### src/rtl/rf_pkg.sv
// Shared types and default widths for the scoreboarded register file.
// The FSM state enum is used by the top; the width defaults seed every module's parameters.
package rf_pkg;

  typedef enum logic {
    ST_CLEAR = 1'b0,
    ST_READY = 1'b1
  } rf_state_t;

  localparam int DATA_W_DEF = 32;
  localparam int ADDR_W_DEF = 5;

endpackage

### src/rtl/rf_busy_table.sv
// Per-register busy scoreboard: one bit per entry, set on issue, cleared on writeback,
// wiped wholesale on a full clear. Two lookup ports mirror the two read ports.
module rf_busy_table
  import rf_pkg::*;
#(
  parameter int ADDR_W = ADDR_W_DEF
) (
  input  logic              clk,
  input  logic              rst,
  input  logic              set_en,
  input  logic [ADDR_W-1:0] set_addr,
  input  logic              clr_en,
  input  logic [ADDR_W-1:0] clr_addr,
  input  logic              clr_all,
  input  logic [ADDR_W-1:0] look_a,
  input  logic [ADDR_W-1:0] look_b,
  output logic              busy_a,
  output logic              busy_b
);

  localparam int DEPTH = 2 ** ADDR_W;

  logic [DEPTH-1:0] busy;
  logic [DEPTH-1:0] busy_next;

  // Priority low to high: writeback clear, issue set (new producer), clear-all.
  always_comb begin
    busy_next = busy;
    if (clr_en) begin
      busy_next[clr_addr] = 1'b0;
    end
    if (set_en) begin
      busy_next[set_addr] = 1'b1;
    end
    if (clr_all) begin
      busy_next = '0;
    end
  end

  always_ff @(posedge clk or posedge rst) begin
    if (rst) begin
      busy <= '0;
    end else begin
      busy <= busy_next;
    end
  end

  assign busy_a = busy[look_a];
  assign busy_b = busy[look_b];

endmodule

### src/rtl/rf_param_scoreboard.sv
// Register file with two combinational read ports, one write port, optional zero register,
// optional write-through bypass, busy scoreboard and a one-entry-per-cycle clear engine.
module rf_param_scoreboard
  import rf_pkg::*;
#(
  parameter int DATA_W   = DATA_W_DEF,
  parameter int ADDR_W   = ADDR_W_DEF,
  parameter bit ZERO_REG = 1'b1,
  parameter bit BYPASS   = 1'b1
) (
  input  logic              clk,
  input  logic              rst,
  input  logic              ClearReq,
  output logic              Ready,
  input  logic              RegWrite,
  input  logic [ADDR_W-1:0] RdAddr,
  input  logic [DATA_W-1:0] RdData,
  input  logic              IssueValid,
  input  logic [ADDR_W-1:0] IssueAddr,
  input  logic [ADDR_W-1:0] RsAddr,
  input  logic [ADDR_W-1:0] RtAddr,
  output logic [DATA_W-1:0] RsData,
  output logic [DATA_W-1:0] RtData,
  output logic              RsBusy,
  output logic              RtBusy
);

  localparam int DEPTH = 2 ** ADDR_W;
  localparam logic [ADDR_W-1:0] LAST_IDX = ADDR_W'(DEPTH - 1);

  rf_state_t         state;
  rf_state_t         state_next;
  logic [ADDR_W-1:0] clr_cnt;
  logic [DATA_W-1:0] regs [DEPTH];

  logic ready;
  logic clear_start;
  logic wr_ok;
  logic iss_ok;
  logic rs_zero;
  logic rt_zero;
  logic rs_hit;
  logic rt_hit;
  logic rs_busy_raw;
  logic rt_busy_raw;

  assign ready       = (state == ST_READY);
  assign clear_start = ready && ClearReq;
  assign wr_ok       = ready && RegWrite && !(ZERO_REG && (RdAddr == '0));
  assign iss_ok      = ready && IssueValid && !(ZERO_REG && (IssueAddr == '0));

  always_ff @(posedge clk or posedge rst) begin
    if (rst) begin
      state <= ST_CLEAR;
    end else begin
      state <= state_next;
    end
  end

  always_comb begin
    state_next = state;
    case (state)
      ST_CLEAR: begin
        if (clr_cnt == LAST_IDX) begin
          state_next = ST_READY;
        end
      end
      ST_READY: begin
        if (ClearReq) begin
          state_next = ST_CLEAR;
        end
      end
      default: state_next = ST_CLEAR;
    endcase
  end

  always_ff @(posedge clk or posedge rst) begin
    if (rst) begin
      clr_cnt <= '0;
    end else if (state == ST_CLEAR) begin
      clr_cnt <= clr_cnt + 1'b1;
    end else if (clear_start) begin
      clr_cnt <= '0;
    end
  end

  // The array has no reset of its own; the clear engine zeroes it and reads are masked until then.
  always_ff @(posedge clk) begin
    if (state == ST_CLEAR) begin
      regs[clr_cnt] <= '0;
    end else if (wr_ok) begin
      regs[RdAddr] <= RdData;
    end
  end

  rf_busy_table #(
    .ADDR_W (ADDR_W)
  ) u_busy (
    .clk      (clk),
    .rst      (rst),
    .set_en   (iss_ok),
    .set_addr (IssueAddr),
    .clr_en   (wr_ok),
    .clr_addr (RdAddr),
    .clr_all  (clear_start),
    .look_a   (RsAddr),
    .look_b   (RtAddr),
    .busy_a   (rs_busy_raw),
    .busy_b   (rt_busy_raw)
  );

  assign rs_zero = ZERO_REG && (RsAddr == '0);
  assign rt_zero = ZERO_REG && (RtAddr == '0);
  assign rs_hit  = BYPASS && wr_ok && (RdAddr == RsAddr);
  assign rt_hit  = BYPASS && wr_ok && (RdAddr == RtAddr);

  // A bypass hit means the producer is completing now, so the port is no longer busy.
  always_comb begin
    RsData = '0;
    RtData = '0;
    RsBusy = 1'b0;
    RtBusy = 1'b0;
    if (ready) begin
      if (!rs_zero) begin
        RsData = rs_hit ? RdData : regs[RsAddr];
        RsBusy = rs_busy_raw && !rs_hit;
      end
      if (!rt_zero) begin
        RtData = rt_hit ? RdData : regs[RtAddr];
        RtBusy = rt_busy_raw && !rt_hit;
      end
    end
  end

  assign Ready = ready;

endmodule

### config.mk
export PLATFORM = ihp-sg13g2
export DESIGN_NAME = rf_param_scoreboard
export DESIGN_NICKNAME = d
export VERILOG_FILES = /design/src/rtl/rf_pkg.sv /design/src/rtl/rf_busy_table.sv /design/src/rtl/rf_param_scoreboard.sv
export SDC_FILE = /design/constraint.sdc
export NUM_CORES = 1
export LEC_CHECK = 0
export BUFFER_PORTS_ARGS = -buffer_cell sg13g2_buf_1
export CORE_MARGIN = 25
export CORE_UTILIZATION = 52
export CTS_CLUSTER_SIZE = 5
export DETAILED_ROUTE_END_ITERATION = 12
export MAX_ROUTING_LAYER = Metal4
export PLACE_DENSITY_LB_ADDON = 0.2
export SETUP_SLACK_MARGIN = 0.02
export SLEW_MARGIN = 15
export SYNTH_ARGS = -nofsm -noshare
export SYNTH_HDL_FRONTEND = slang
export SYNTH_HIERARCHICAL = 1
export SYNTH_SLANG_ARGS = --single-unit
### constraint.sdc
create_clock -name clk -period 1.5 [get_ports clk]
set_input_delay 0.15 -clock clk [delete_from_list [all_inputs] [get_ports clk]]
set_output_delay 0.15 -clock clk [all_outputs]
set_load 0.03 [all_outputs]
======== Yosys cells after proc, flatten, opt, wreduce, memory -nomap -nowiden ========
Memory sizes are Yosys's and may differ from the RTL's.
Index checks and enable logic that the tools add are counted.
cells by class
  bitwise operators ....................... 4
  multiply operators ...................... 0
  add/subtract/negate cells ............... 1
  reduce and logical (&&, ||, !) cells .... 20
  mux-type cells .......................... 33
  shift operators ......................... 0
  div/mod/pow operators ................... 0
  equal/unequal tests ..................... 4
  magnitude comparators ................... 6
operator list
  cell                                                                                 count
  32-bit two-way mux                                                                   10
  32-bit AND                                                                           1
  32-bit inverter                                                                      1
  32-bit OR                                                                            1
  32-bit OR reduction                                                                  1
  5-bit by 6-bit < comparator with 1-bit output, second input constant                 4
  5-bit logical NOT                                                                    4
  1-bit two-way mux                                                                    15
  5-bit two-way mux                                                                    3
  1-bit logical AND                                                                    11
  1-bit binary-select mux with 5-bit select                                            2
  1-bit demux with 5-bit select                                                        2
  5-bit equality test                                                                  2
  5-bit by 1-bit greater-or-equal comparator with 1-bit output, second input constant  2
  5-bit by 1-bit adder with 5-bit output, second input constant                        1
  5-bit equality test, second input constant                                           1
  1-bit logical NOT                                                                    4
  2-bit by 1-bit inequality test with 1-bit output, second input constant              1
  1-bit one-hot mux with 2 select lines                                                1
  1-bit inverter                                                                       1
storage, ports and cells
  bits in latches ......................... 0
  logic and storage cells ................. 72
  RAM bits ................................ 1024
  register bits after elaboration ......... 38
  memories kept ........................... 1
  ROM bits ................................ 0
memory list
  name  words  bits a word  rd ports  clocked after memory_dff  write ports  line                       text
  regs  32     32           2         0                         1            rf_param_scoreboard.sv:34  logic [DATA_W-1:0] regs [DEPTH];

======== Logic depth before layout (Yosys ltp) ========
Gate-level depths: netlist of the first run.
  depth in word-level cells ............... 10
  depth in mapped cells ................... 10

======== Hierarchy ========
The synthesis of the first run kept the hierarchy.
by module, submodules not included
  module               cells an instance  times used  area each (µm²)  seq. area each (µm²)
  rf_param_scoreboard  4250               1           107772.9         50458.5
  rf_busy_table        236                1           3855.5           1567.6

======== Worst setup path after synthesis of the first run ========
Ideal clock, no wire load.
  kind .................................... in2out
  start point ............................. in RtAddr[0]
  end point ............................... out RtData[25]
  required time ........................... 1.350 ns
  data arrival time ....................... 1.288 ns
  setup slack ............................. 0.062 ns
  stages .................................. 8
  cell sequence ........................... buf_2 -> buf_8 -> buf_8 -> buf_2 -> mux4_1 -> mux2_1 -> a221oi_1 -> o21ai_1
on the way
  longest elaborated chain between the ends .. 5
  elaborated cells between the ends (all ways) .. 7
  those cells by class .................... eq/ne: 1; mux: 3; reduce/logical: 2; memory: 1
RTL lines
  element                                                          line                        text
  from (decl)                                                      rf_param_scoreboard.sv:21   input logic [ADDR_W-1:0] RtAddr,
  branches (longest 3 deep; another with memory read 32 x 32 bit)  -
  32-bit two-way mux (*)                                           rf_param_scoreboard.sv:128  if (!rt_zero) begin
  32-bit two-way mux (*)                                           rf_param_scoreboard.sv:123  if (ready) begin
  to (decl)                                                        rf_param_scoreboard.sv:23   output logic [DATA_W-1:0] RtData,
Every way passes the cells marked *.

======== Worst setup path after layout of the first run ========
  start point ............................. reg state (netlist: Ready)
  end point ............................... out RtData[18]
on the way
  longest elaborated chain between the ends .. 6
RTL lines
  element                         line                        text
  from (decl)                     rf_param_scoreboard.sv:31   rf_state_t state;
  from (signal assigned)          rf_param_scoreboard.sv:56   state <= state_next;
  1-bit logical AND (2 in a row)  rf_param_scoreboard.sv:49   assign wr_ok = ready && RegWrite && !(ZERO_REG && (RdAddr == '0));
  1-bit logical AND               rf_param_scoreboard.sv:115  assign rt_hit = BYPASS && wr_ok && (RdAddr == RtAddr);
  32-bit two-way mux              rf_param_scoreboard.sv:129  RtData = rt_hit ? RdData : regs[RtAddr];
  32-bit two-way mux              rf_param_scoreboard.sv:128
  32-bit two-way mux (*)          rf_param_scoreboard.sv:123
Every way passes the cells marked *; elsewhere a longest branch is shown, timed or not.

==> results of run 1 <==
cells in the mapped netlist, drive strengths merged:
master	instances	share of area, %
nor4	24	0.24
inv	20	0.10
nand2	277	1.8
buf	546	8.5
a22oi	116	1.1
or3	3	0.034
and2	98	0.80
or2	6	0.050
nor2b	40	0.33
mux2	1279	21
nor3	15	0.13
and4	61	0.79
tiehi	1	0.0065
nand3b	4	0.046
a21o	42	0.48
a21oi	101	0.88
dfrbpq	1062	47
nand3	104	0.85
xnor2	2	0.026
and3	15	0.17
nand4	36	0.35
mux4	404	14
xor2	7	0.091
or4	5	0.065
a221oi	38	0.49
o21ai	91	0.74
nand2b	35	0.30
nor2	54	0.37
power by group through the flow:
stage / sequential, mW / combinational [mW] / clock [mW]
final: 43.8 / 16.3 / 37.3
after global routing: 44.0 / 17.0 / 38.4
after CTS: 43.8 / 15.3 / 37.2
after detailed placement: 44.0 / 14.7 / 0
after global placement: 43.9 / 14.6 / 0
after floorplan: 43.4 / 10.3 / 0
cell families after synthesis:
kind of cell / after synthesis
flops: 1062
compound gates: 388
mux: 1683
xor+xnor: 9
simple gates: 777
buf+inv: 566
other cells: 1
final timing paths:
path	end	from	depth (start not counted)
setup reg to reg	regs[15][12]	Ready	10
max in group asynchronous	u_busy/busy[14]	rst	5
hold reg to reg	regs[0][8]	regs[0][8]	1
hold / removal	regs[2][26]	RdData[26]	3
min in group asynchronous	u_busy/busy[18]	rst	3
setup / recovery	RtData[18]	Ready	9
critical path, stage by stage (launching register included):
cell      delay (ps)
dfrbpq_2         220
inv_4             40
a21o_1           110
a21o_1           120
buf_8            120
buf_4            140
a21o_1           130
o21ai_1          220
buf_2            160
buf_8             80
state kept, by name, indices dropped and copies added (netlist names):
register and flops:
regs 1024, Ready 1, u_busy/busy 32, clr_cnt 5
cells in the final DEF, fill, tap and decap left out, types with 7 or more instances in the layout:
cell,n
nand4_1,36
nor4_2,8
a22oi_1,116
nand2_1,255
nor3_1,13
dfrbpq_2,30
a21o_1,33
nor2_1,32
tiehi,1024
and2_1,70
a221oi_1,38
buf_1,388
nor2b_1,35
mux2_2,10
dfrbpq_1,1032
nor4_1,16
xor2_1,7
buf_16,428
buf_2,230
and2_2,28
inv_1,17
a21oi_2,13
and4_1,61
buf_8,367
nor2_2,22
mux4_1,404
a21oi_1,88
and3_1,15
nand2b_1,31
nand2_2,22
mux2_1,1269
o21ai_1,91
buf_4,177
nand3_1,104
a21o_2,9
layout make-up:
type | instances | area [um^2] | area share (%)
Timing Repair Buffer | 1322 | 23200 | 16.0
Clock buffer | 274 | 12400 | 8.52
Tie cell | 1024 | 7430 | 5.11
Multi-Input combinational cell | 2857 | 50300 | 34.5
Sequential cell | 1062 | 52100 | 35.8
Inverter | 20 | 122 | 0.0835
repair_timing:
| item | 4_1_cts | 5_1_grt |
|---|---|---|
| gates resized for setup | 271 | 192 |
| pin swaps | 43 | 38 |
| endpoints found under the setup margin | 755 | 1111 |
| endpoints found under the hold margin | 16 | 0 |
| hold buffers | 6 | 0 |
| setup buffers | 37 | 62 |
| gates cloned | 0 | 0 |
layer usage:
metal	wire [um]	part of all wire, %
Metal2	147000	50
Metal4	13200	4.5
Metal5	0	0
Metal3	134000	46
per-stage QoR:
stage / total power, mW / std cells / setup WS (ps) / util, % / hold slack [ps]
floorplan: 53.7 / 5509 / 62.1 / - / 264
global placement: 58.5 / 6192 / -554 / 60.4 / 275
detailed placement: 58.8 / 6194 / -699 / 60.4 / 275
CTS: 96.2 / 6508 / -512 / 67.2 / 35.3
global route: 99.4 / 6559 / -601 / 68.2 / 23.3
finish: 97.4 / 6559 / -431 / 68.2 / 124
==> impl_results.md, run 1 <==
* Status: complete, but fails checks
* Failing checks: max-fanout violations, negative setup slack
* Simple-gate share of the synthesized area at 6.33%
* Worst path required time at 1350 ps
* DR iter-0 viols at 2956
* Post-Layout Inst Area at 0.146 mm^2
* Pwr Density at 669 mW/mm^2
* CP startpoint kind: register
* Fmax at around 520 MHz
* Port-buffer cells at roughly 120
* Seq pwr share at 45.0%
* Clk slew on worst S/H paths at 20 ps
* Synth warn at 4
* Cts bufs inserted at 262
* GR Metal3 Demand/Resource at 23.3%
* First-pass GRT wire length at 413 mm
* Clock Tree Root: buf_16
* Ports at 124
* H-Tree Depth at 5
* Fin crit period at roughly 1900 ps
* Metal2 usage at 33.1%
* Crit-path max FO at 8
* Clock share of power at roughly two fifths
* Initial Util at 52.3%
* Cell row count at roughly 120
* Hold Crit Class: input pin to register
* CP Capture Type: primary output
* Final worst-path setup slack at -431 ps
* Setup TNS at -23790 ps
* Max_slew headroom at 81.7%
* Share of post-route cells with drive strength above 1 at 20.7%
* CTS tree: done
* Main combinational cell family by area after synthesis: multiplexers
* Ant. Diodes at 0
* CTS max path bufs at 4
* Area grow syn2layout at 30.4%
* FILL cells at 8864
* Post-DRT Antenna Nets at 0
* Clock Latency Late Sink at 430 ps
* Final Max Slew Viols at 0
* Routed length per instance at 44.9 um
* Xor/xnor cell area share of the yosys netlist at less than 1%
* Post-DP HPWL at approximately 220 mm
* Gpl congestion at 0.701
* Placed inst area at 0.129 mm^2
* Register bit total from synthesis at 1062
* N_taps at 0
* Residual DRC count at 0
* Comb pwr share at between 15 and 20%
* Max IR drop VDD at about 27000 uV
* Fin Clk Skew at 10.5 ps
* Die Y at 513 um
* GRT Total Usage at 19.3%
* Max-Cap Viols at 0
* Complex-gate fraction of the synthesized area at 3.72%
* WS Path Type: register to primary output
* Post-Syn Area at 0.112 mm^2
* Vias in the first global route at 46000
* Max-fanout violation count at 1
* Sw Pwr at 19.1 mW
* Die area at 0.264 mm^2
* Vias at 44500
* Initial antenna violation count at 2
* Mux contribution to synthesized area at 34.6%
* Mapped Avg Cell Area at 24.9 um^2
* P_leak at 5700 nW
* Cell variety after synth at 43
* Initial DRT Pass Iterations at 6
* Global routing's busiest layer: Metal2
* Hold Vio Cnt, Final at 0
* Setup-failing EPs final at between 100 and 150
* RSZ-0062 raised after global routing: yes
* CTS sink count at 1062
* Core area at 0.213 mm^2
* Gate Count Post-Synth at 4486
* Final nets at 6606
* Fin crit share at 129%
* P_int at between 70 and 80 mW
* Total gr overflow at 0
* Flop2flop setup slack at -60 ps
* Drt total wl at ~290 mm
* Sw Share at between 15 and 20%
* WP data arrival at 1780 ps
* Largest net degree at the start of global routing at 17
* Metal4 global-route usage at 0.625%
* Sequential area share after synthesis at between 40% and 50%
* Via density at 6.78
* Tightest Pin Transition at roughly 460 ps
* Die X-Extent at 513 um
Power figures use the tool's default switching activity.
==> inputs of run 2 (changes only) <==
--- a/config.mk
+++ b/config.mk
@@ -6,6 +6,8 @@
 export NUM_CORES = 1
 export LEC_CHECK = 0
 export BUFFER_PORTS_ARGS = -buffer_cell sg13g2_buf_1
+export CELL_PAD_IN_SITES_DETAIL_PLACEMENT = 1
+export CELL_PAD_IN_SITES_GLOBAL_PLACEMENT = 1
 export CORE_MARGIN = 25
 export CORE_UTILIZATION = 52
 export CTS_CLUSTER_SIZE = 5
==> run 2 against run 1 <==
Compared with the run above: the run still ends with max-fanout violations, negative setup slack unresolved; clock power hardly changed; sequential power hardly changed; critical path type is now input pin to primary output; clock-buffer cell count unchanged; register-to-register slack worse by 40 ps; highest routed layer unchanged; wire length increased by 9.6%; via count up 3.8%; non-clock buffer count fell by 25; global-route usage rose by 1.8 points; combinational power is 2% lower; critical endpoint is now RsData[30].
==> impl_results.md, run 2 (synthesis gave the netlist of run 1 again) <==
* RSZ-0062 raised after global routing: yes
* Flop2flop setup slack at -100 ps (-40 ps)
* CP cell instances: buf_1 -> nor4_2 -> buf_1 -> a21oi_1 -> nand4_1 -> buf_4 -> buf_1 -> nand3_1 -> o21ai_1 -> buf_4 -> buf_8
* Worst hold endpoint: regs[26][1]
* Drt total wl at 323 mm (+9.6%)
* Slowest-stage cell, CP: o21ai_1
* Fin crit share at 139% (+10 points)
* Slowest cell delay on critical path at 320 ps (+100 ps)
* Final Max Slew Viols at 0 (unchanged)
* Metal3 wire length at 138 mm (+2.8%)
* Fin crit period at 2080 ps (+152 ps)
* Fin Clk Skew at 18.6 ps (+8.10 ps)
* H-Tree Depth at 5 (unchanged)
* Crit-path max FO at 7 (-1)
* Core area at 0.213 mm^2 (unchanged)
* Max-Cap Viols at 0 (unchanged)
* Post-DP HPWL at 237 mm (+6.1%)
* CP Capture Type: primary output
* N_taps at 0 (unchanged)
* Residual DRC count at 0 (unchanged)
* Commonest non-fill, non-tap cell in the layout: mux2_1
* Largest regs: regs: 1024 flops, u_busy/busy: 32 flops, clr_cnt: 5 flops
* WS Path Type: input pin to primary output
* R2R cell count at 12 (+2)
* Most frequent cells in the layout: 1272 x mux2_1, 1055 x dfrbpq_1, 1024 x tiehi
* Status: complete, but fails checks
* Die X-Extent at 513 um (unchanged)
* Final nets at 6581 (-0.38%)
* Setup-failing EPs final at 618 (+360%)
* Wl on Metal2 at 166 mm (+13%)
* Post-DRT Antenna Nets at 0 (unchanged)
* Initial Util at 52.3% (unchanged)
* Final worst-path setup slack at -583 ps (-152 ps)
* Place WS at -613 ps (+85.1 ps)
* CP startpoint kind: input pin
* GRT Total Usage at 21.1% (+1.8 points)
* Ports at 124 (unchanged)
* Total gr overflow at 0 (unchanged)
* Die area at 0.264 mm^2 (unchanged)
* Setup TNS at -44000 ps (-20210 ps)
* Port-buffer cells at 123 (unchanged)
* Hold Crit Class: input pin to register
* Max FFs per register at 1024 (unchanged)
* P_leak at 5080 nW (-11%)
* WP data arrival at 1930 ps (+150 ps)
* CTS sink count at 1062 (unchanged)
* Routed length per instance at 49.4 um (+10%)
* Most frequent CP cell: buf_1
* Ant. Diodes at 0 (unchanged)
* Vias at 46200 (+3.8%)
* Failing checks: max-fanout violations, negative setup slack
* Clk slew on worst S/H paths at 20 ps (about the same)
* Initial DRT Pass Iterations at 5 (-1)
* Gpl congestion at 0.702 (+0.11%)
* Vias in the first global route at 47200 (+2.6%)
* Hold Crit Start: RdData[1]
* Worst hold stages at 3 (unchanged)
* Max-fanout violation count at 1 (unchanged)
* Fmax at 480 MHz (-7.3%)
* Worst path required time at 1350 ps (about the same)
* Area grow syn2layout at 29.5%
* Tightest Pin Transition at 586 ps (+128 ps)
* Hold Vio Cnt, Final at 0 (unchanged)
* DR iter-0 viols at 3340 (+13%)
* Clock Tree Root: buf_16
* Max_slew headroom at 76.6% (-5.1 points)
* Most flops, register: regs
* CTS tree: done
* First-pass GRT wire length at 449 mm (+8.7%)
* Pwr Density at 674 mW/mm^2 (+0.66%)
* Die Y at 513 um (unchanged)
* Largest net degree at the start of global routing at 17 (unchanged)
* Metal4 wire length at 18.2 mm (+38%)
* Worst flop-to-flop path startpoint: Ready
* Share of post-route cells with drive strength above 1 at 19.7% (-0.98 points)
* Clock Latency Late Sink at 440 ps (about the same)
* CTS max path bufs at 4 (unchanged)
* Via density at 7.07 (+4.2%)
* Cell row count at 122 (unchanged)
* FILL cells at 11000 (+25%)
* Cts bufs inserted at 262 (unchanged)
* Reg2Reg Capture Point: regs[21][26]
* Initial antenna violation count at 0 (-2)
* Max IR drop VDD at 17300 uV (-35%)
==> run 2: what timing repair did <==
action | in CTS | in global routing
setup buffers | 52 | 36
pin swaps | 17 | 16
resized for setup | 278 | 77
endpoints found under the setup margin | 897 | 1115
hold buffers | 6 | 0
cloned | 0 | 0
endpoints found under the hold margin | 35 | 0
==> run 2: cell type report <==
cell class                 count  area (um^2)  share of cell area [%]
clock buffer                 274        12400                    8.58
inverter                      20          127                  0.0879
timing repair buffer        1297        22300                    15.4
sequential                  1062        52000                    36.0
tie                         1024         7430                    5.14
multi-input combinational   2857        50200                    34.8
==> run 2: through the flow <==
stage | total power, mW | instances | instance area, um^2 | util, % | hold slack, ps
4_1_cts | 96.7 | 6506 | 144000 | 67.4 | 0.399
2_1_floorplan | 53.7 | 5509 | 119000 | - | 264
3_5_place_dp | 58.9 | 6186 | 129000 | 60.5 | 277
5_1_grt | 99.3 | 6534 | 145000 | 67.7 | 25.9
6_report | 97.4 | 6534 | 145000 | 67.7 | 133
3_3_place_gp | 58.6 | 6185 | 129000 | 60.5 | 274
==> run 2: power by group <==
part / total [mW] / internal [mW] / switching (mW)
combinational: 15.9 / 9.05 / 6.84
sequential: 43.9 / 42.3 / 1.59
clock: 37.6 / 26.4 / 11.1
total: 97.4 / 77.8 / 19.6
==> run 2: worst max-delay path by stage <==
stage          slack (ps)  startpoint    endpoint
3_3_place_gp         -610   RsAddr[3]  RsData[23]
6_report             -580   RdAddr[3]  RsData[30]
4_1_cts              -600       Ready   RtData[5]
3_5_place_dp         -610   RsAddr[3]  RsData[23]
5_1_grt              -680       Ready  RtData[19]
2_1_floorplan          60   RtAddr[0]  RtData[25]
==> run 2: critical path, delay by kind of cell <==
kind,cells,cell delay [ps]
compound gates,2,430
buf+inv,6,880
simple gates,3,460
==> run 2: metal layers <==
layer | vias up | track usage, % | share of wire, %
Metal4 | 0 | 1.14 | 5.6
Metal5 | - | - | 0
Metal1 | 21200 | - | -
Metal2 | 23200 | 37.8 | 52
Metal3 | 1841 | 23.7 | 43
